File: src/rtl/rbuf_pkg.sv
// Shared types, default widths and the ring wrap helper for the ring-buffer address generator.
// Latency: none; declarations and a pure combinational function only.
// Backpressure: not applicable.
package rbuf_pkg;

  // Walk controller states
  typedef enum logic [1:0] {
    IDLE = 2'b00,
    WALK = 2'b01,
    FIN  = 2'b10
  } rbuf_state_t;

  // Default geometry
  localparam int DEF_ADDR_W   = 12;
  localparam int DEF_OFF_W    = 10;
  localparam int DEF_CHANNELS = 4;

  // Working width of the wrap helper; callers zero-extend into it (address widths below 32)
  localparam int WRAP_MAX_W = 32;

  // Step direction for the wrap helper
  localparam logic DIR_DN = 1'b0;
  localparam logic DIR_UP = 1'b1;

  // Next pointer inside the inclusive region [lo, hi], wrapping at either end
  function automatic logic [WRAP_MAX_W-1:0] wrap_step(
    input logic [WRAP_MAX_W-1:0] ptr,
    input logic [WRAP_MAX_W-1:0] lo,
    input logic [WRAP_MAX_W-1:0] hi,
    input logic                  dir
  );
    logic [WRAP_MAX_W-1:0] nxt;
    if (dir == DIR_UP) begin
      nxt = (ptr == hi) ? lo : ptr + 1'b1;
    end else begin
      nxt = (ptr == lo) ? hi : ptr - 1'b1;
    end
    return nxt;
  endfunction

endpackage

File: src/rtl/rbuf_wrap_step.sv
// Purpose: one wrapped step of a ring pointer inside an inclusive [lo, hi] region, up or down.
// Latency: purely combinational.
// Backpressure: none; output follows inputs.
module rbuf_wrap_step
  import rbuf_pkg::*;
#(
  parameter int A = DEF_ADDR_W
) (
  input  logic [A-1:0] ptr,
  input  logic [A-1:0] lo,
  input  logic [A-1:0] hi,
  input  logic         dir,
  output logic [A-1:0] nxt
);

  logic [WRAP_MAX_W-1:0] full;
  logic                  unused_hi;

  // Shared helper works at a fixed wide width; only the low A bits matter
  assign full      = wrap_step(WRAP_MAX_W'(ptr), WRAP_MAX_W'(lo), WRAP_MAX_W'(hi), dir);
  assign nxt       = full[A-1:0];
  assign unused_hi = |full[WRAP_MAX_W-1:A];

endmodule

File: src/rtl/rbuf_addr_gen_mc.sv
// Purpose: per-channel ring-buffer write heads plus a backward tap walker for the FIR MAC; optional command checks under RBUF_ERR_CHECK_EN.
// Latency: wr_addr combinational; rd_addr/rd_valid one edge after rd_start, one edge per rd_step, rd_done one cycle after the final step.
// Backpressure: rd_step paces the walk; rd_start outside IDLE is ignored (err pulse when RBUF_ERR_CHECK_EN is defined).
module rbuf_addr_gen_mc
  import rbuf_pkg::*;
#(
  parameter int DATA_ADDRESS_WIDTH = DEF_ADDR_W,
  parameter int DATA_OFFSET_WIDTH  = DEF_OFF_W,
  parameter int CHANNELS           = DEF_CHANNELS,
  parameter int CH_WIDTH           = $clog2(CHANNELS)
) (
  input  logic                          clk,
  input  logic                          clr_n,
  input  logic                          cfg_we,
  input  logic [CH_WIDTH-1:0]           cfg_ch,
  input  logic [DATA_ADDRESS_WIDTH-1:0] cfg_lo,
  input  logic [DATA_ADDRESS_WIDTH-1:0] cfg_hi,
  input  logic                          wr_en,
  input  logic [CH_WIDTH-1:0]           wr_ch,
  output logic [DATA_ADDRESS_WIDTH-1:0] wr_addr,
  input  logic                          rd_start,
  input  logic [CH_WIDTH-1:0]           rd_ch,
  input  logic [DATA_OFFSET_WIDTH-1:0]  rd_len,
  input  logic                          rd_step,
  output logic [DATA_ADDRESS_WIDTH-1:0] rd_addr,
  output logic                          rd_valid,
  output logic                          rd_last,
  output logic                          rd_done,
  output logic                          busy,
  output logic                          err
);

  localparam int A = DATA_ADDRESS_WIDTH;
  localparam int L = DATA_OFFSET_WIDTH;

  // Per-channel region bounds and write head
  logic [A-1:0] lo_q   [CHANNELS];
  logic [A-1:0] hi_q   [CHANNELS];
  logic [A-1:0] head_q [CHANNELS];

  // Walk state: latched bounds, current tap, taps left including the current one
  rbuf_state_t  state_q, state_d;
  logic [A-1:0] lat_lo_q, lat_hi_q, addr_q;
  logic [L-1:0] remain_q;

  logic [A-1:0] head_nxt;
  logic [A-1:0] rs_ptr, rs_lo, rs_hi, rd_nxt;
  logic         start_acc, cfg_acc;

  assign wr_addr = head_q[wr_ch];

  // Write head advance for the channel being written
  rbuf_wrap_step #(.A(A)) u_wr_step (
    .ptr (head_q[wr_ch]),
    .lo  (lo_q[wr_ch]),
    .hi  (hi_q[wr_ch]),
    .dir (DIR_UP),
    .nxt (head_nxt)
  );

  // Read stepper source: from the live head when starting, from the current tap while walking
  always_comb begin
    rs_ptr = addr_q;
    rs_lo  = lat_lo_q;
    rs_hi  = lat_hi_q;
    if (state_q == IDLE) begin
      rs_ptr = head_q[rd_ch];
      rs_lo  = lo_q[rd_ch];
      rs_hi  = hi_q[rd_ch];
    end
  end

  rbuf_wrap_step #(.A(A)) u_rd_step (
    .ptr (rs_ptr),
    .lo  (rs_lo),
    .hi  (rs_hi),
    .dir (DIR_DN),
    .nxt (rd_nxt)
  );

`ifdef RBUF_ERR_CHECK_EN
  logic [CH_WIDTH-1:0] lat_ch_q;
  logic [A:0]          rd_size, len_ext;
  logic                len_bad, cfg_bad, err_d, err_q;

  // Command screening: length against region size, bounds order, reconfiguring the walked channel
  always_comb begin
    rd_size   = {1'b0, hi_q[rd_ch]} - {1'b0, lo_q[rd_ch]} + 1'b1;
    len_ext   = (A+1)'(rd_len);
    len_bad   = (rd_len == '0) || (len_ext > rd_size);
    cfg_bad   = (cfg_lo > cfg_hi) || ((state_q != IDLE) && (cfg_ch == lat_ch_q));
    start_acc = rd_start && (state_q == IDLE) && !len_bad;
    cfg_acc   = cfg_we && !cfg_bad;
    err_d     = (rd_start && ((state_q != IDLE) || len_bad)) || (cfg_we && cfg_bad);
  end

  // Error pulse register and walked-channel latch
  always_ff @(posedge clk or negedge clr_n) begin
    if (!clr_n) begin
      err_q    <= 1'b0;
      lat_ch_q <= '0;
    end else begin
      err_q <= err_d;
      if (start_acc) lat_ch_q <= rd_ch;
    end
  end

  assign err = err_q;
`else
  // Unchecked build: zero length counts down through 2^L, long walks keep wrapping
  assign start_acc = rd_start && (state_q == IDLE);
  assign cfg_acc   = cfg_we;
  assign err       = 1'b0;
`endif

  // Region table: configuration takes precedence over a same-cycle write on that channel
  always_ff @(posedge clk or negedge clr_n) begin
    if (!clr_n) begin
      for (int c = 0; c < CHANNELS; c++) begin
        lo_q[c]   <= '0;
        hi_q[c]   <= '0;
        head_q[c] <= '0;
      end
    end else begin
      for (int c = 0; c < CHANNELS; c++) begin
        if (cfg_acc && (cfg_ch == CH_WIDTH'(c))) begin
          lo_q[c]   <= cfg_lo;
          hi_q[c]   <= cfg_hi;
          head_q[c] <= cfg_lo;
        end else if (wr_en && (wr_ch == CH_WIDTH'(c))) begin
          head_q[c] <= head_nxt;
        end
      end
    end
  end

  // Walk state register
  always_ff @(posedge clk or negedge clr_n) begin
    if (!clr_n) state_q <= IDLE;
    else        state_q <= state_d;
  end

  // Walk next-state: start, step to the final tap, one done cycle
  always_comb begin
    state_d = state_q;
    case (state_q)
      IDLE:    if (start_acc) state_d = WALK;
      WALK:    if (rd_step && (remain_q == L'(1))) state_d = FIN;
      FIN:     state_d = IDLE;
      default: state_d = IDLE;
    endcase
  end

  // Walk datapath: latch region on start (head is read pre-write), step the tap on rd_step
  always_ff @(posedge clk or negedge clr_n) begin
    if (!clr_n) begin
      lat_lo_q <= '0;
      lat_hi_q <= '0;
      addr_q   <= '0;
      remain_q <= '0;
    end else if (start_acc) begin
      lat_lo_q <= lo_q[rd_ch];
      lat_hi_q <= hi_q[rd_ch];
      addr_q   <= rd_nxt;
      remain_q <= rd_len;
    end else if ((state_q == WALK) && rd_step) begin
      addr_q   <= rd_nxt;
      remain_q <= remain_q - 1'b1;
    end
  end

  assign rd_addr  = addr_q;
  assign rd_valid = (state_q == WALK);
  assign rd_last  = (state_q == WALK) && (remain_q == L'(1));
  assign rd_done  = (state_q == FIN);
  assign busy     = (state_q != IDLE);

endmodule

File: config.mk
export PLATFORM = ihp-sg13g2
export DESIGN_NAME = rbuf_addr_gen_mc
export DESIGN_NICKNAME = d
export VERILOG_FILES = /design/src/rtl/rbuf_pkg.sv /design/src/rtl/rbuf_wrap_step.sv /design/src/rtl/rbuf_addr_gen_mc.sv
export SDC_FILE = /design/constraint.sdc
export NUM_CORES = 1
export LEC_CHECK = 0
export BUFFER_PORTS_ARGS = -buffer_cell sg13g2_buf_2
export CAP_MARGIN = 20
export CORE_MARGIN = 22
export CORE_UTILIZATION = 50
export CTS_BUF_LIST = sg13g2_buf_4 sg13g2_buf_8 sg13g2_buf_16
export CTS_CLUSTER_DIAMETER = 80
export CTS_CLUSTER_SIZE = 7
export DETAILED_ROUTE_END_ITERATION = 8
export GPL_ROUTABILITY_DRIVEN = 1
export PLACE_DENSITY = 0.72
export SYNTH_ARGS = -nofsm -noshare
export SYNTH_HDL_FRONTEND = slang
export SYNTH_SLANG_ARGS = --single-unit
File: constraint.sdc
create_clock -name clk -period 1.6 [get_ports clk]
set_input_delay 0.16 -clock clk [delete_from_list [all_inputs] [get_ports clk]]
set_output_delay 0.16 -clock clk [all_outputs]
set_load 0.01 [all_outputs]
# After elaboration in Yosys (flattened, before gate mapping)
# Cells that the tools add are included.
# word_totals
reg_bits	192
latchBits	0
ramBits	0
mem_bits_ro	0
inputBits	46
output_inout_bits	29
elab_cells	97
mem_count	0
# classes
n_addsub	3
mul	0
n_div	0
magnitude_cmp	2
eq_ne	13
shifts	0
muxes	38
bitwise_logic	2
reduce_logical	22
# ops
op	count
12-bit two-way mux	27
12-bit binary-select mux with 2-bit select	6
12-bit equality test	2
10-bit two-way mux	2
12-bit by 1-bit adder with 12-bit output, second input constant	1
1-bit logical AND	12
2-bit nonzero test	6
12-bit by 1-bit subtractor with 12-bit output, second input constant	1
10-bit by 1-bit equality test with 1-bit output, second input constant	1
2-bit equality test, second input constant	5
10-bit by 1-bit subtractor with 10-bit output, second input constant	1
2-bit by 1-bit equality test with 1-bit output, second input constant	3
3-bit >= comparator, second input constant	2
2-bit zero test	3
2-bit inverter with 3-bit output	2
2-bit two-way mux	2
2-bit one-hot mux with 2 select lines	1
2-bit by 1-bit != test with 1-bit output, second input constant	1
2-bit != test, second input constant	1
2-bit AND reduction	1

# Longest topological paths before layout
# Gate-level depths: netlist (run 1).
# logic_depth
depth_word	9
mapped_depth	12
ltp_nobuf	8

# Modules after synthesis
# A second synthesis (run 1) with hierarchy kept.
# unflattened
cells_unflattened	1035
hier_area_um2	22696.1
# modules_own_cells
module	instances	cells_each	area_per_inst_um2	seq_area_each_um2
rbuf_addr_gen_mc	1	759	18729.9	9405.8
rbuf_wrap_step	2	138	1983.1	0.0

# Least setup slack after synthesis (run 1)
# OpenSTA, ideal clock, no wires.
# synth_timing
path_kind	input port to flip-flop
from	in wr_ch[1]
to	reg head_q[45] (netlist name)
setup_ns	0.118
t_arrival_ns	1.398
required_time_ns	1.482
slack_ns	0.084
path_stages	12
n_path_buf	5
path_cell_list	buf_8 buf_16 mux4_1 buf_2 xnor2_1 nand4_1 or3_1 buf_4 buf_16 mux2_2 nand2_1 nand2_2
# synth_via
elab_chain_len	8
elab_cells_between_ends	18
classes_between	add/sub: 1; eq/ne: 1; mux: 12; bitwise: 1; reduce/logical: 3
# synth_rtl
item	line_no	rtl
from (decl)	rbuf_addr_gen_mc.sv:19	input logic [CH_WIDTH-1:0] wr_ch,
2-bit inverter with 3-bit output *	n/a	
12-bit binary-select mux with 2-bit select *	n/a	
12-bit two-way mux * (2 in series)	n/a	
net wr_addr[8]	rbuf_addr_gen_mc.sv:20	output logic [DATA_ADDRESS_WIDTH-1:0] wr_addr,
12-bit by 1-bit adder with 12-bit output / 12-bit equality test (equally long branches)	rbuf_pkg.sv:34	nxt = (ptr == hi) ? lo : ptr + 1'b1;
12-bit two-way mux *	rbuf_pkg.sv:34	
12-bit two-way mux *	rbuf_addr_gen_mc.sv:130	end else if (wr_en && (wr_ch == CH_WIDTH'(c))) begin
12-bit two-way mux *	rbuf_addr_gen_mc.sv:126	if (cfg_acc && (cfg_ch == CH_WIDTH'(c))) begin
to (signal, indexed assignment)	rbuf_addr_gen_mc.sv:129	head_q[c] <= cfg_lo;
to (signal, indexed assignment)	rbuf_addr_gen_mc.sv:131	head_q[c] <= head_nxt;
to (decl)	rbuf_addr_gen_mc.sv:39	logic [A-1:0] head_q [CHANNELS];
# Mark *: on every way through the listed nets, which the timed path passes. The rest lies on a longest branch. The select of a mux whose other input is x is not followed.
# A chain may end at the register's enable or synchronous reset.

# Final worst setup path (run 1)
# layout_timing
from	reg head_q[2] (netlist name)
to	reg addr_q[4] (netlist: rd_addr[4])
# layout_via
elab_chain_len	8
elab_cells_between_ends	9
classes_between	add/sub: 1; eq/ne: 1; mux: 7
# layout_rtl
item	line_no	rtl
12-bit binary-select mux with 2-bit select *	rbuf_addr_gen_mc.sv:67	rs_ptr = head_q[rd_ch];
12-bit two-way mux (implied by the code) * (2 in series)	rbuf_addr_gen_mc.sv:67	
12-bit two-way mux *	rbuf_addr_gen_mc.sv:66	if (state_q == IDLE) begin
12-bit by 1-bit subtractor with 12-bit output / 12-bit equality test (equally long branches)	rbuf_pkg.sv:36	nxt = (ptr == lo) ? hi : ptr - 1'b1;
12-bit two-way mux *	rbuf_pkg.sv:36	
12-bit two-way mux	rbuf_addr_gen_mc.sv:166	end else if ((state_q == WALK) && rd_step) begin
12-bit two-way mux *	rbuf_addr_gen_mc.sv:161	end else if (start_acc) begin
to (signal assigned)	rbuf_addr_gen_mc.sv:164	addr_q <= rd_nxt;
to (signal assigned)	rbuf_addr_gen_mc.sv:167	addr_q <= rd_nxt;
to (decl)	rbuf_addr_gen_mc.sv:43	logic [A-1:0] lat_lo_q, lat_hi_q, addr_q;
# Mark *: on every way between the ends. The rest lies on a longest branch, timed or not. The select of a mux whose other input is x is not followed.

==> results of run 1 <==
## layer usage
| metal | up-vias | wire (um) | GRT usage [%] |
|---|---|---|---|
| Metal1 | 4413 | - | - |
| Metal3 | 248 | 20480 | 15.79 |
| Metal4 | 4 | 1617 | 0.1288 |
| Metal5 | - | 34 | 0 |
| Metal2 | 4150 | 23330 | 23.79 |
## area by class of cell
| type | instances | area [um2] |
|---|---|---|
| clock buffer | 49 | 1504 |
| sequential | 192 | 9429 |
| fill | 1935 | 15830 |
| timing repair buffer | 355 | 3475 |
| inverter | 13 | 72.58 |
| tie | 1 | 7.258 |
| multi-input combinational | 676 | 10350 |
## placed cells by master (no fill, tap or decap), types with 5 or more instances in the layout
cell type,n
xor2_1,34
dfrbpq_2,13
mux2_1,147
dfrbpq_1,179
a22oi_1,57
nor3_1,16
buf_2,121
o21ai_1,16
dlygate4sd3_1,22
xnor2_1,42
mux2_2,10
nand2_2,32
nand4_1,9
mux4_1,76
nor2b_1,9
inv_1,12
nand3_1,11
a21o_1,5
buf_16,17
and2_1,11
nand2_1,92
buf_4,9
a21oi_1,20
nor2_1,43
buf_1,179
a221oi_1,10
buf_8,56
or3_1,5
## repair_timing
action | in CTS | in global routing
gates cloned | 0 | 0
setup buffers | 4 | 22
endpoints found under the setup margin | 5 | 60
resized for setup | 3 | 64
endpoints found under the hold margin | 52 | 0
pin swaps | 2 | 27
hold buffers | 22 | 0
## cells by family after synthesis
logic type | Yosys count | synth area share (%)
simple gates | 255 | 10.17
flops | 192 | 45.47
compound gates | 112 | 5.778
buf+inv | 103 | 5.368
other cells | 1 | 0.03508
xor+xnor | 76 | 5.332
mux | 233 | 27.85
## critical path: cells and delay by family, from the launching register on
family,cells,cell delay (ns)
multiplexers,1,0.28
AO/OA/AOI/OAI,4,0.49
buffers and inverters,3,0.31
flip-flops,1,0.18
AND/OR/NAND/NOR,1,0.12
XOR/XNOR,1,0.11
## per-stage QoR
stage / TNS [ns] / power [mW] / util, %
floorplan: 0 / 11.24 / -
CTS: -0.002029 / 17.20 / 60.00
detailed placement: -11.30 / 12.69 / 55.31
global placement: -10.24 / 12.60 / 55.31
finish: -0.00003431 / 17.35 / 61.07
global route: -1.016 / 18.00 / 61.07
## flip-flops by register name, summed over array words and instances, names as in the netlist
name	cells
lat_hi_q	12
head_q	48
lo_q	48
remain_q	10
rd_addr	12
lat_lo_q	12
hi_q	48
state_q	2
## where the power goes
group | switching (mW) | internal (mW)
Sequential | 0.739 | 8.13
Combinational | 1.85 | 2.16
Clock | 1.50 | 2.97
## how the worst max path moves through the flow
stage / to / cells past startpoint / slack (ns) / from
floorplan: head_q[45]$_DFFE_PN0P_ / 12 / 0.08 / wr_ch[1]
global placement: head_q[34]$_DFFE_PN0P_ / 11 / -0.21 / wr_ch[0]
detailed placement: rd_addr[4]$_DFFE_PN0P_ / 11 / -0.23 / rd_ch[0]
CTS: rd_addr[1]$_DFFE_PN0P_ / 10 / -0.002 / lo_q[7]$_DFFE_PN0P_
global route: rd_addr[4]$_DFFE_PN0P_ / 10 / -0.05 / head_q[2]$_DFFE_PN0P_
finish: rd_addr[4]$_DFFE_PN0P_ / 10 / -0.00003 / head_q[2]$_DFFE_PN0P_
==> out/qor.yml, run 1 <==
crit_slowest_cell: "mux4_1"
synth_most_common_cell: "dfrbpq_1"
rsz0062_at_grt: "yes"
p_leak_nw: 1196
setup_viol: 1
cp-end-kind: "flop"
synth_seq_cells: 192
fin_skew_ns: 0.005133
min_to: "lo_q[14]$_DFFE_PN0P_"
startpoint_type: "flop"
die-height_um: 247.4
timing.rr.end: "rd_addr[4]$_DFFE_PN0P_"
cpPeakStageDelay_ns: 0.28
clockBufferDepth: 3
finalHoldViolCount: 0
yosysTopAreaCell: "dfrbpq_1"
max_cap_viol_count: 0
worstPathCellList: "buf_1 > xor2_1 > mux4_1 > nor3_2 > o21ai_1 > buf_2 > buf_8 > a221oi_1 > a21oi_1 > a21o_1"
nWellTaps: 0
avgSynthCellArea_um2: 21.29
yosys_most_used_dff: "dfrbpq_1"
yosysSeqAreaShare_pct: 45.47
max_freq_mhz: 625.0
synthTopCellsByArea: "dfrbpq_1 (45%), mux4_1 (14%), mux2_1 (13%)"
setup.worst_path.class: "flop to flop"
rr_worst_depth: 10
slew_headroom_pct: 83.76
ir_worst_vdd_v: 0.01774
synth_common_cells: "dfrbpq_1 (192), mux2_1 (148), nand2_1 (120)"
die_x_um: 247.4
status: "finished, violations left"
dp_cells: 1189
start_util_pct: 50.86
worst_slew_pin_slew_ns: 0.4072
wl_per_cell_um: 35.35
clk_pin_slew_ns: 0.03
wirelength_mm: 45.46
dr.pass1.iters: 5
die_area_um2: 61220
gp_congestion: 0.5173
rows: 53
placed_cell_area_um2: 22500
finalCritPeriodShare_pct: 100.0
fin_area_um2: 24840
ys_types: 35
numCtsBuffers: 49
fp.coreArea_um2: 40680
fanout_violations: 1
dp_hpwl_mm: 34.05
crit_required_ns: 1.86
grt_pass1_vias: 9201
reg2reg_from: "head_q[2]$_DFFE_PN0P_"
synth_top_area_share_pct: 45.47
remaining_drc_errors: 0
cts-root-buf: "buf_8"
grt-ovfl-total: 0
syn_inst: 972
n_antenna_cell: 0
path_max_fanout: 4
grt_max_degree: 17
grt_usage_pct: 9.714
fin_crit_ns: 1.600
grt_pass1_wl_mm: 67.79
finalWorstSetupSlack_ns: -0.00003431
whs_ns: 0.03666
portBuffers: 73
r2r_slack_ns: -0.00003
antenna_found_initial: 0
drive_gt1_share_pct: 21.15
synthesis.nets: 1018
vias: 8815
via_per_inst: 6.855
violations: "max-fanout violations, negative setup slack"
hold_start: "cfg_lo[2]"
nNetsFinal: 1334
worstPathArrival_ns: 1.86
first_iter_violations: 593
area.growth.synth_to_final_pct: 20.07
dp_slack_ns: -0.2292
cts_sinks: 192
p_per_area_nw_per_um2: 698.4
io_pins: 75
syn_area_um2: 20690
postRouteAntennaNets: 0
final_cells: 1286
worstHoldPathType: "input pin to flop"
cts_max_level: 5
whs_path_depth: 2
clock_latency_ns: 0.38
cts_tree: "built"
drv_slew: 0
yosysWarnings: 1
Note: power is estimated with default switching activity, not from simulation.
==> inputs of run 2 (changes only) <==
--- a/config.mk
+++ b/config.mk
@@ -5,6 +5,7 @@
 export SDC_FILE = /design/constraint.sdc
 export NUM_CORES = 1
 export LEC_CHECK = 0
+export ABC_AREA = 1
 export BUFFER_PORTS_ARGS = -buffer_cell sg13g2_buf_2
 export CAP_MARGIN = 20
 export CORE_MARGIN = 22
==> run 2 against run 1 <==
Net effect:
- the run still ends with max-fanout violations, negative setup slack unresolved
- global-route usage grew 1.6 points
- first-iteration DRC count grew 27%
- fmax shrank 3.7%
- combinational power grew 9.0%
- core utilization grew 2.4 points
- register-to-register slack lost 0.06 ns
- worst setup slack lost 0.062 ns
- clock skew grew 0.0034 ns
- synthesized cell count grew 41%
- critical endpoint is now head_q[20]$_DFFE_PN0P_
- largest cell class is now sequential cells
- highest routed layer unchanged
==> out/qor.yml, run 2 <==
dp_slack_ns: -0.3661  # -0.1369 ns
violations: "max-fanout violations, negative setup slack"
remaining_drc_errors: 0  # unchanged
postRouteAntennaNets: 0  # unchanged
start_util_pct: 50.74  # -0.13 points
fp.coreArea_um2: 39150  # -3.7%
drv_slew: 0  # unchanged
setup.worst_path.class: "flop to flop"
rsz0062_at_grt: "yes"
max_freq_mhz: 601.8  # -3.7%
synth_top_area_share_pct: 47.36  # +1.9 points
portBuffers: 73  # unchanged
drive_gt1_share_pct: 17.31  # -3.8 points
reg2reg_from: "head_q[1]$_DFFE_PN0P_"
cp-startpoint: "head_q[1]$_DFFE_PN0P_"
cts_sinks: 192  # unchanged
dr_wl_metal4_mm: 3.530  # +120%
route.metal3.wl_mm: 22.96  # +12%
fin_crit_ns: 1.662  # +0.06173 ns
fanout_violations: 1  # unchanged
nNetsFinal: 1793  # +34%
first_iter_violations: 753  # +27%
gp_congestion: 0.5097  # -1.5%
io_pins: 75  # unchanged
syn_area_um2: 19870  # -4.0%
grt_usage_pct: 11.32  # +1.6 points
synth_common_cells: "nand2_1 (246), o21ai_1 (212), dfrbpq_1 (192)"
worstHoldPathType: "input pin to flop"
wirelength_mm: 50.94  # +12%
cts_max_level: 5  # unchanged
largestRegisters: "head_q x48, hi_q x48, lo_q x48"
fillCellCount: 2015  # +4.1%
worst_slew_pin_slew_ns: 0.4154  # +0.008147 ns
nWellTaps: 0  # unchanged
numCtsBuffers: 49  # unchanged
vias: 11260  # +28%
avgSynthCellArea_um2: 14.45  # -32%
p_leak_nw: 1068  # -11%
grt_pass1_wl_mm: 77.04  # +14%
slew_headroom_pct: 83.43  # -0.33 points
fin_area_um2: 24870  # +0.12%
clock_latency_ns: 0.38  # about the same
syn_inst: 1375  # +41%
final_util_pct: 63.52  # +2.4 points
yosys_most_used_dff: "dfrbpq_1"
worstPathArrival_ns: 1.90  # +0.04 ns
startpoint_type: "flop"
ys_types: 34  # -2.9%
dr.pass1.iters: 5  # unchanged
grt_pass1_vias: 10890  # +18%
yosysWarnings: 1  # unchanged
die-height_um: 243.3  # -1.7%
via_per_inst: 6.452  # -5.9%
dp_cells: 1655  # +39%
area.growth.synth_to_final_pct: 25.20
timing.rr.end: "head_q[20]$_DFFE_PN0P_"
cts_tree: "built"
fin_skew_ns: 0.008521  # +0.003387 ns
status: "finished, violations left"
cp-end-kind: "flop"
final_cell_mix: "buf_1 (243), nand2_1 (225), o21ai_1 (212)"
rows: 52  # -1.9%
clk_pin_slew_ns: 0.03  # about the same
max_cap_viol_count: 0  # unchanged
antenna_found_initial: 0  # unchanged
p_per_area_nw_per_um2: 701.7  # +0.47%
yosysSeqAreaShare_pct: 47.36  # +1.9 points
cts-root-buf: "buf_8"
dp_hpwl_mm: 39.93  # +17%
synth_seq_cells: 192  # unchanged
finalHoldViolCount: 0  # unchanged
finalWorstSetupSlack_ns: -0.06176  # -0.06173 ns
ir_worst_vdd_v: 0.02790  # +57%
finalCritPeriodShare_pct: 103.9  # +3.9 points
synthTopCellsByArea: "dfrbpq_1 (47%), o21ai_1 (9.7%), nand2_1 (9.0%)"
wl_per_cell_um: 29.19  # -17%
synth_most_common_cell: "nand2_1"
top_layer: "Metal5"
grt_max_degree: 17  # unchanged
die_area_um2: 59210  # -3.3%
yosysTopAreaCell: "dfrbpq_1"
r2r_slack_ns: -0.06  # -0.06 ns
final_common_cell: "buf_1"
n_antenna_cell: 0  # unchanged
grt-ovfl-total: 0  # unchanged
final_cells: 1745  # +36%
rr_worst_depth: 14  # +4
crit_end: "head_q[20]$_DFFE_PN0P_"
clockBufferDepth: 3  # unchanged
path_max_fanout: 4  # unchanged
setup_viol: 20  # +19
crit_required_ns: 1.84  # -0.02 ns
wl_metal2_mm: 24.21  # +3.8%
die_x_um: 243.3  # -1.7%
synthesis.nets: 1421  # +40%
placed_cell_area_um2: 22560  # +0.30%
[run 2: cell types whose count changed in the layout (fill, tap and decap cells not counted), moves of 27 or more]
cell | before | now
o21ai_1 | 16 | 212
buf_1 | 179 | 243
a21oi_1 | 20 | 97
mux2_1 | 147 | 23
a22oi_1 | 57 | 120
nand2_1 | 92 | 225
mux4_1 | 76 | 0
nor2_1 | 43 | 70
inv_1 | 12 | 115
nand3_1 | 11 | 38
[run 2: critical path, stage by stage, from the launching register on]
cell      delay [ns]
dfrbpq_2        0.19
inv_2           0.03
buf_1           0.06
o21ai_1         0.13
nor2_2          0.07
nor2_2          0.06
nand3_1         0.13
nor3_2          0.12
nand3_1         0.14
buf_2           0.12
buf_1           0.08
and2_1          0.07
o21ai_1         0.10
nand2_2         0.11
o21ai_1         0.11
[run 2: power breakdown]
group          internal [mW]  switching (mW)  total [mW]
Combinational           1.90            2.46        4.37
Sequential              8.06           0.566        8.63
Clock                   2.97            1.49        4.46
Total                   12.9            4.52        17.5
[run 2: how the worst min path moves through the flow]
| stage | startpoint | endpoint | slack, ns | depth (start not counted) |
|---|---|---|---|---|
| after floorplan | clr_n | head_q[0]$_DFFE_PN0P_ | 0.26 | 0 |
| after global placement | lat_hi_q[6]$_DFFE_PN0P_ | lat_hi_q[6]$_DFFE_PN0P_ | 0.28 | 2 |
| after detailed placement | lat_hi_q[1]$_DFFE_PN0P_ | lat_hi_q[1]$_DFFE_PN0P_ | 0.28 | 2 |
| after CTS | cfg_lo[3] | lo_q[15]$_DFFE_PN0P_ | 0.001 | 3 |
| after global routing | cfg_lo[11] | lo_q[35]$_DFFE_PN0P_ | 0.003 | 3 |
| final | cfg_lo[10] | lo_q[34]$_DFFE_PN0P_ | 0.03 | 3 |
[run 2: per-layer routing]
metal,vias up,track usage [%]
Metal4,21,0.4252
Metal2,5148,27.68
Metal5,-,0.09994
Metal1,5555,-
Metal3,534,18.16
[run 2: area by class of cell]
class / count / area, um2 / area share (%)
Inverter: 126 / 727.6 / 2.925
Timing Repair Buffer: 428 / 4253 / 17.10
Tie cell: 1 / 7.258 / 0.02918
Clock buffer: 49 / 1504 / 6.048
Multi-Input combinational cell: 949 / 8947 / 35.97
Sequential cell: 192 / 9433 / 37.93
[run 2: cells by family after synthesis]
family	share of synthesized area, %
flops	47.36
simple gates	18.33
xor+xnor	2.339
mux	2.101
buf+inv	8.569
other cells	0.03654
compound gates	21.26
[run 2: what timing repair did]
item / CTS / global route
gates resized for setup: 24 / 54
pin swaps: 13 / 41
hold endpoints to repair: 48 / 0
setup endpoints to repair: 12 / 60
hold buffers: 20 / 0
setup buffers: 6 / 17
[run 2: through the flow]
| stage | power (mW) | hold WS (ns) | TNS, ns |
|---|---|---|---|
| 2_1_floorplan | 10.96 | 0.2570 | -2.739 |
| 3_3_place_gp | 12.54 | 0.2787 | -16.30 |
| 3_5_place_dp | 12.65 | 0.2826 | -18.04 |
| 4_1_cts | 17.22 | 0.001106 | -0.4757 |
| 5_1_grt | 18.18 | 0.002854 | -3.888 |
| 6_report | 17.45 | 0.03224 | -0.5135 |
==> inputs of run 3 (changes only) <==
--- a/config.mk
+++ b/config.mk
@@ -15,7 +15,8 @@
 export CTS_CLUSTER_SIZE = 7
 export DETAILED_ROUTE_END_ITERATION = 8
 export GPL_ROUTABILITY_DRIVEN = 1
-export PLACE_DENSITY = 0.72
+export PLACE_DENSITY = 0.83
+export SKIP_CTS_REPAIR_TIMING = 1
 export SYNTH_ARGS = -nofsm -noshare
 export SYNTH_HDL_FRONTEND = slang
 export SYNTH_SLANG_ARGS = --single-unit
==> run 3 against run 2 <==
Net effect:
- the run still ends with max-fanout violations, negative setup slack unresolved
- global-route usage decreased by 0.15 points
- worst setup slack lost 0.13 ns
- cell count fell by 1.4%
- via count increased by 4.5%
- sequential share of layout area up 0.45 points
- core utilization decreased by 0.79 points
- largest cell class unchanged
==> out/qor.yml, run 3 (synthesis gave the netlist of run 2 again) <==
cts_tree: "built"
route.metal3.wl_mm: 22.55  # -1.8%
cts-root-buf: "buf_8"
dr_wl_metal4_mm: 5.007  # +42%
max_cap_viol_count: 0  # unchanged
die-height_um: 243.3  # unchanged
setup_viol: 60  # +200%
fin_skew_ns: 0.01918  # +0.01065 ns
path_max_fanout: 8  # +4
nWellTaps: 0  # unchanged
n_antenna_cell: 0  # unchanged
wl_per_cell_um: 29.95  # +2.6%
area.growth.synth_to_final_pct: 23.65
clock_latency_ns: 0.38  # about the same
wl_metal2_mm: 23.70  # -2.1%
worstHoldPathType: "input pin to flop"
grt_pass1_vias: 11120  # +2.1%
fp.coreArea_um2: 39150  # unchanged
cpPeakStageDelay_ns: 0.23  # +0.04 ns
crit_required_ns: 1.82  # -0.02 ns
fillCellCount: 1915  # -5.0%
fin_area_um2: 24560  # -1.2%
remaining_drc_errors: 0  # unchanged
rsz0062_at_grt: "yes"
die_area_um2: 59210  # unchanged
final_common_cell: "nand2_1"
via_per_inst: 6.839  # +6.0%
portBuffers: 73  # unchanged
gp_congestion: 0.5356  # +5.1%
nNetsFinal: 1769  # -1.3%
placed_cell_area_um2: 22340  # -0.97%
clk_pin_slew_ns: 0.03  # about the same
grt-ovfl-total: 0  # unchanged
rows: 52  # unchanged
crit_slowest_cell: "nand4_1"
largestRegisters: "head_q x48, hi_q x48, lo_q x48"
numCtsBuffers: 49  # unchanged
postRouteAntennaNets: 0  # unchanged
ir_worst_vdd_v: 0.01230  # -56%
dr.pass1.iters: 5  # unchanged
p_per_area_nw_per_um2: 709.4  # +1.1%
finalWorstSetupSlack_ns: -0.1873  # -0.1255 ns
finalHoldViolCount: 0  # unchanged
p_leak_nw: 1106  # +3.6%
antenna_found_initial: 0  # unchanged
grt_pass1_wl_mm: 76.56  # -0.63%
cts_max_level: 5  # unchanged
max_freq_mhz: 559.5  # -7.0%
fin_crit_ns: 1.787  # +0.1255 ns
violations: "max-fanout violations, negative setup slack"
fanout_violations: 1  # unchanged
clockBufferDepth: 3  # unchanged
dp_hpwl_mm: 38.89  # -2.6%
finalPower_mw: 17.42  # -0.16%
crit_path_frequent_cell: "o21ai_1"
die_x_um: 243.3  # unchanged
cts_sinks: 192  # unchanged
worstPathArrival_ns: 2.01  # +0.11 ns
wirelength_mm: 51.54  # +1.2%
io_pins: 75  # unchanged
status: "finished, violations left"
slew_headroom_pct: 81.30  # -2.1 points
setup.worst_path.class: "flop to flop"
finalCritPeriodShare_pct: 111.7  # +7.8 points
grt_usage_pct: 11.17  # -0.15 points
final_cell_mix: "nand2_1 (227), buf_1 (216), o21ai_1 (212)"
start_util_pct: 50.74  # unchanged
grt_max_degree: 17  # unchanged
cp-end-kind: "flop"
drive_gt1_share_pct: 17.32  # about the same
first_iter_violations: 990  # +31%
startpoint_type: "flop"
worstPathCellList: "inv_1 > o21ai_1 > xnor2_1 > nand4_1 > nor3_2 > nand2_2 > buf_8 > o21ai_1 > nand2_2 > o21ai_1"
worst_slew_pin_slew_ns: 0.4690  # +0.05363 ns
vias: 11770  # +4.5%
drv_slew: 0  # unchanged
-- run 3: through the flow --
step	setup TNS (ns)	hold WS [ns]	util (%)	worst slack, ns	cells
final	-6.789	0.01758	62.73	-0.1873	1721
after global routing	-12.16	-0.02883	62.73	-0.2773	1721
after CTS	-1.931	-0.07218	60.91	-0.1430	1681
after detailed placement	-15.03	0.2822	57.07	-0.3170	1632
after global placement	-11.13	0.2792	57.07	-0.2331	1632
after floorplan	-2.739	0.2570	-	-0.08198	1375
-- run 3: routing by layer --
metal,vias to the layer above,global-route usage (%),share of wire (%)
Metal2,5459,27.03,46
Metal1,5501,-,-
Metal4,47,1.007,9.7
Metal5,-,0.1705,0.55
Metal3,763,17.62,44
-- run 3: cell type report --
cell class              count  area (um2)  share of cell area [%]
inverters                 126       725.8                   2.955
repair buffers            404        3979                   16.20
tie cells                   1       7.258                 0.02955
flip-flops and latches    192        9428                   38.38
multi-input cells         949        8920                   36.31
clock buffers              49        1504                   6.124
-- run 3: report_power, final --
| part | total, mW | switching, mW | internal (mW) |
|---|---|---|---|
| registers | 8.66 | 0.606 | 8.06 |
| clock network | 4.49 | 1.52 | 2.97 |
| logic | 4.27 | 2.46 | 1.81 |
-- run 3: final timing paths --
check	cells after the start	startpoint	to	slack, ns
worst min-delay path	3	cfg_lo[0]	lo_q[24]$_DFFE_PN0P_	0.02
max in group asynchronous	4	clr_n	head_q[34]$_DFFE_PN0P_	0.95
worst max register to register	10	head_q[41]$_DFFE_PN0P_	head_q[43]$_DFFE_PN0P_	-0.19
min in group asynchronous	2	clr_n	lat_hi_q[3]$_DFFE_PN0P_	0.18
worst max-delay path	10	head_q[41]$_DFFE_PN0P_	head_q[43]$_DFFE_PN0P_	-0.19
worst min register to register	2	lat_hi_q[11]$_DFFE_PN0P_	lat_hi_q[11]$_DFFE_PN0P_	0.29
-- run 3: critical path: cells and delay by family (launching register included) --
kind                      cells  cell delay, ns
AOI/OAI and AO/OA             3            0.41
xor gates and xnor gates      1            0.17
and+or+nand+nor               4            0.66
DFF                           1            0.22
buffers and inverters         2            0.17
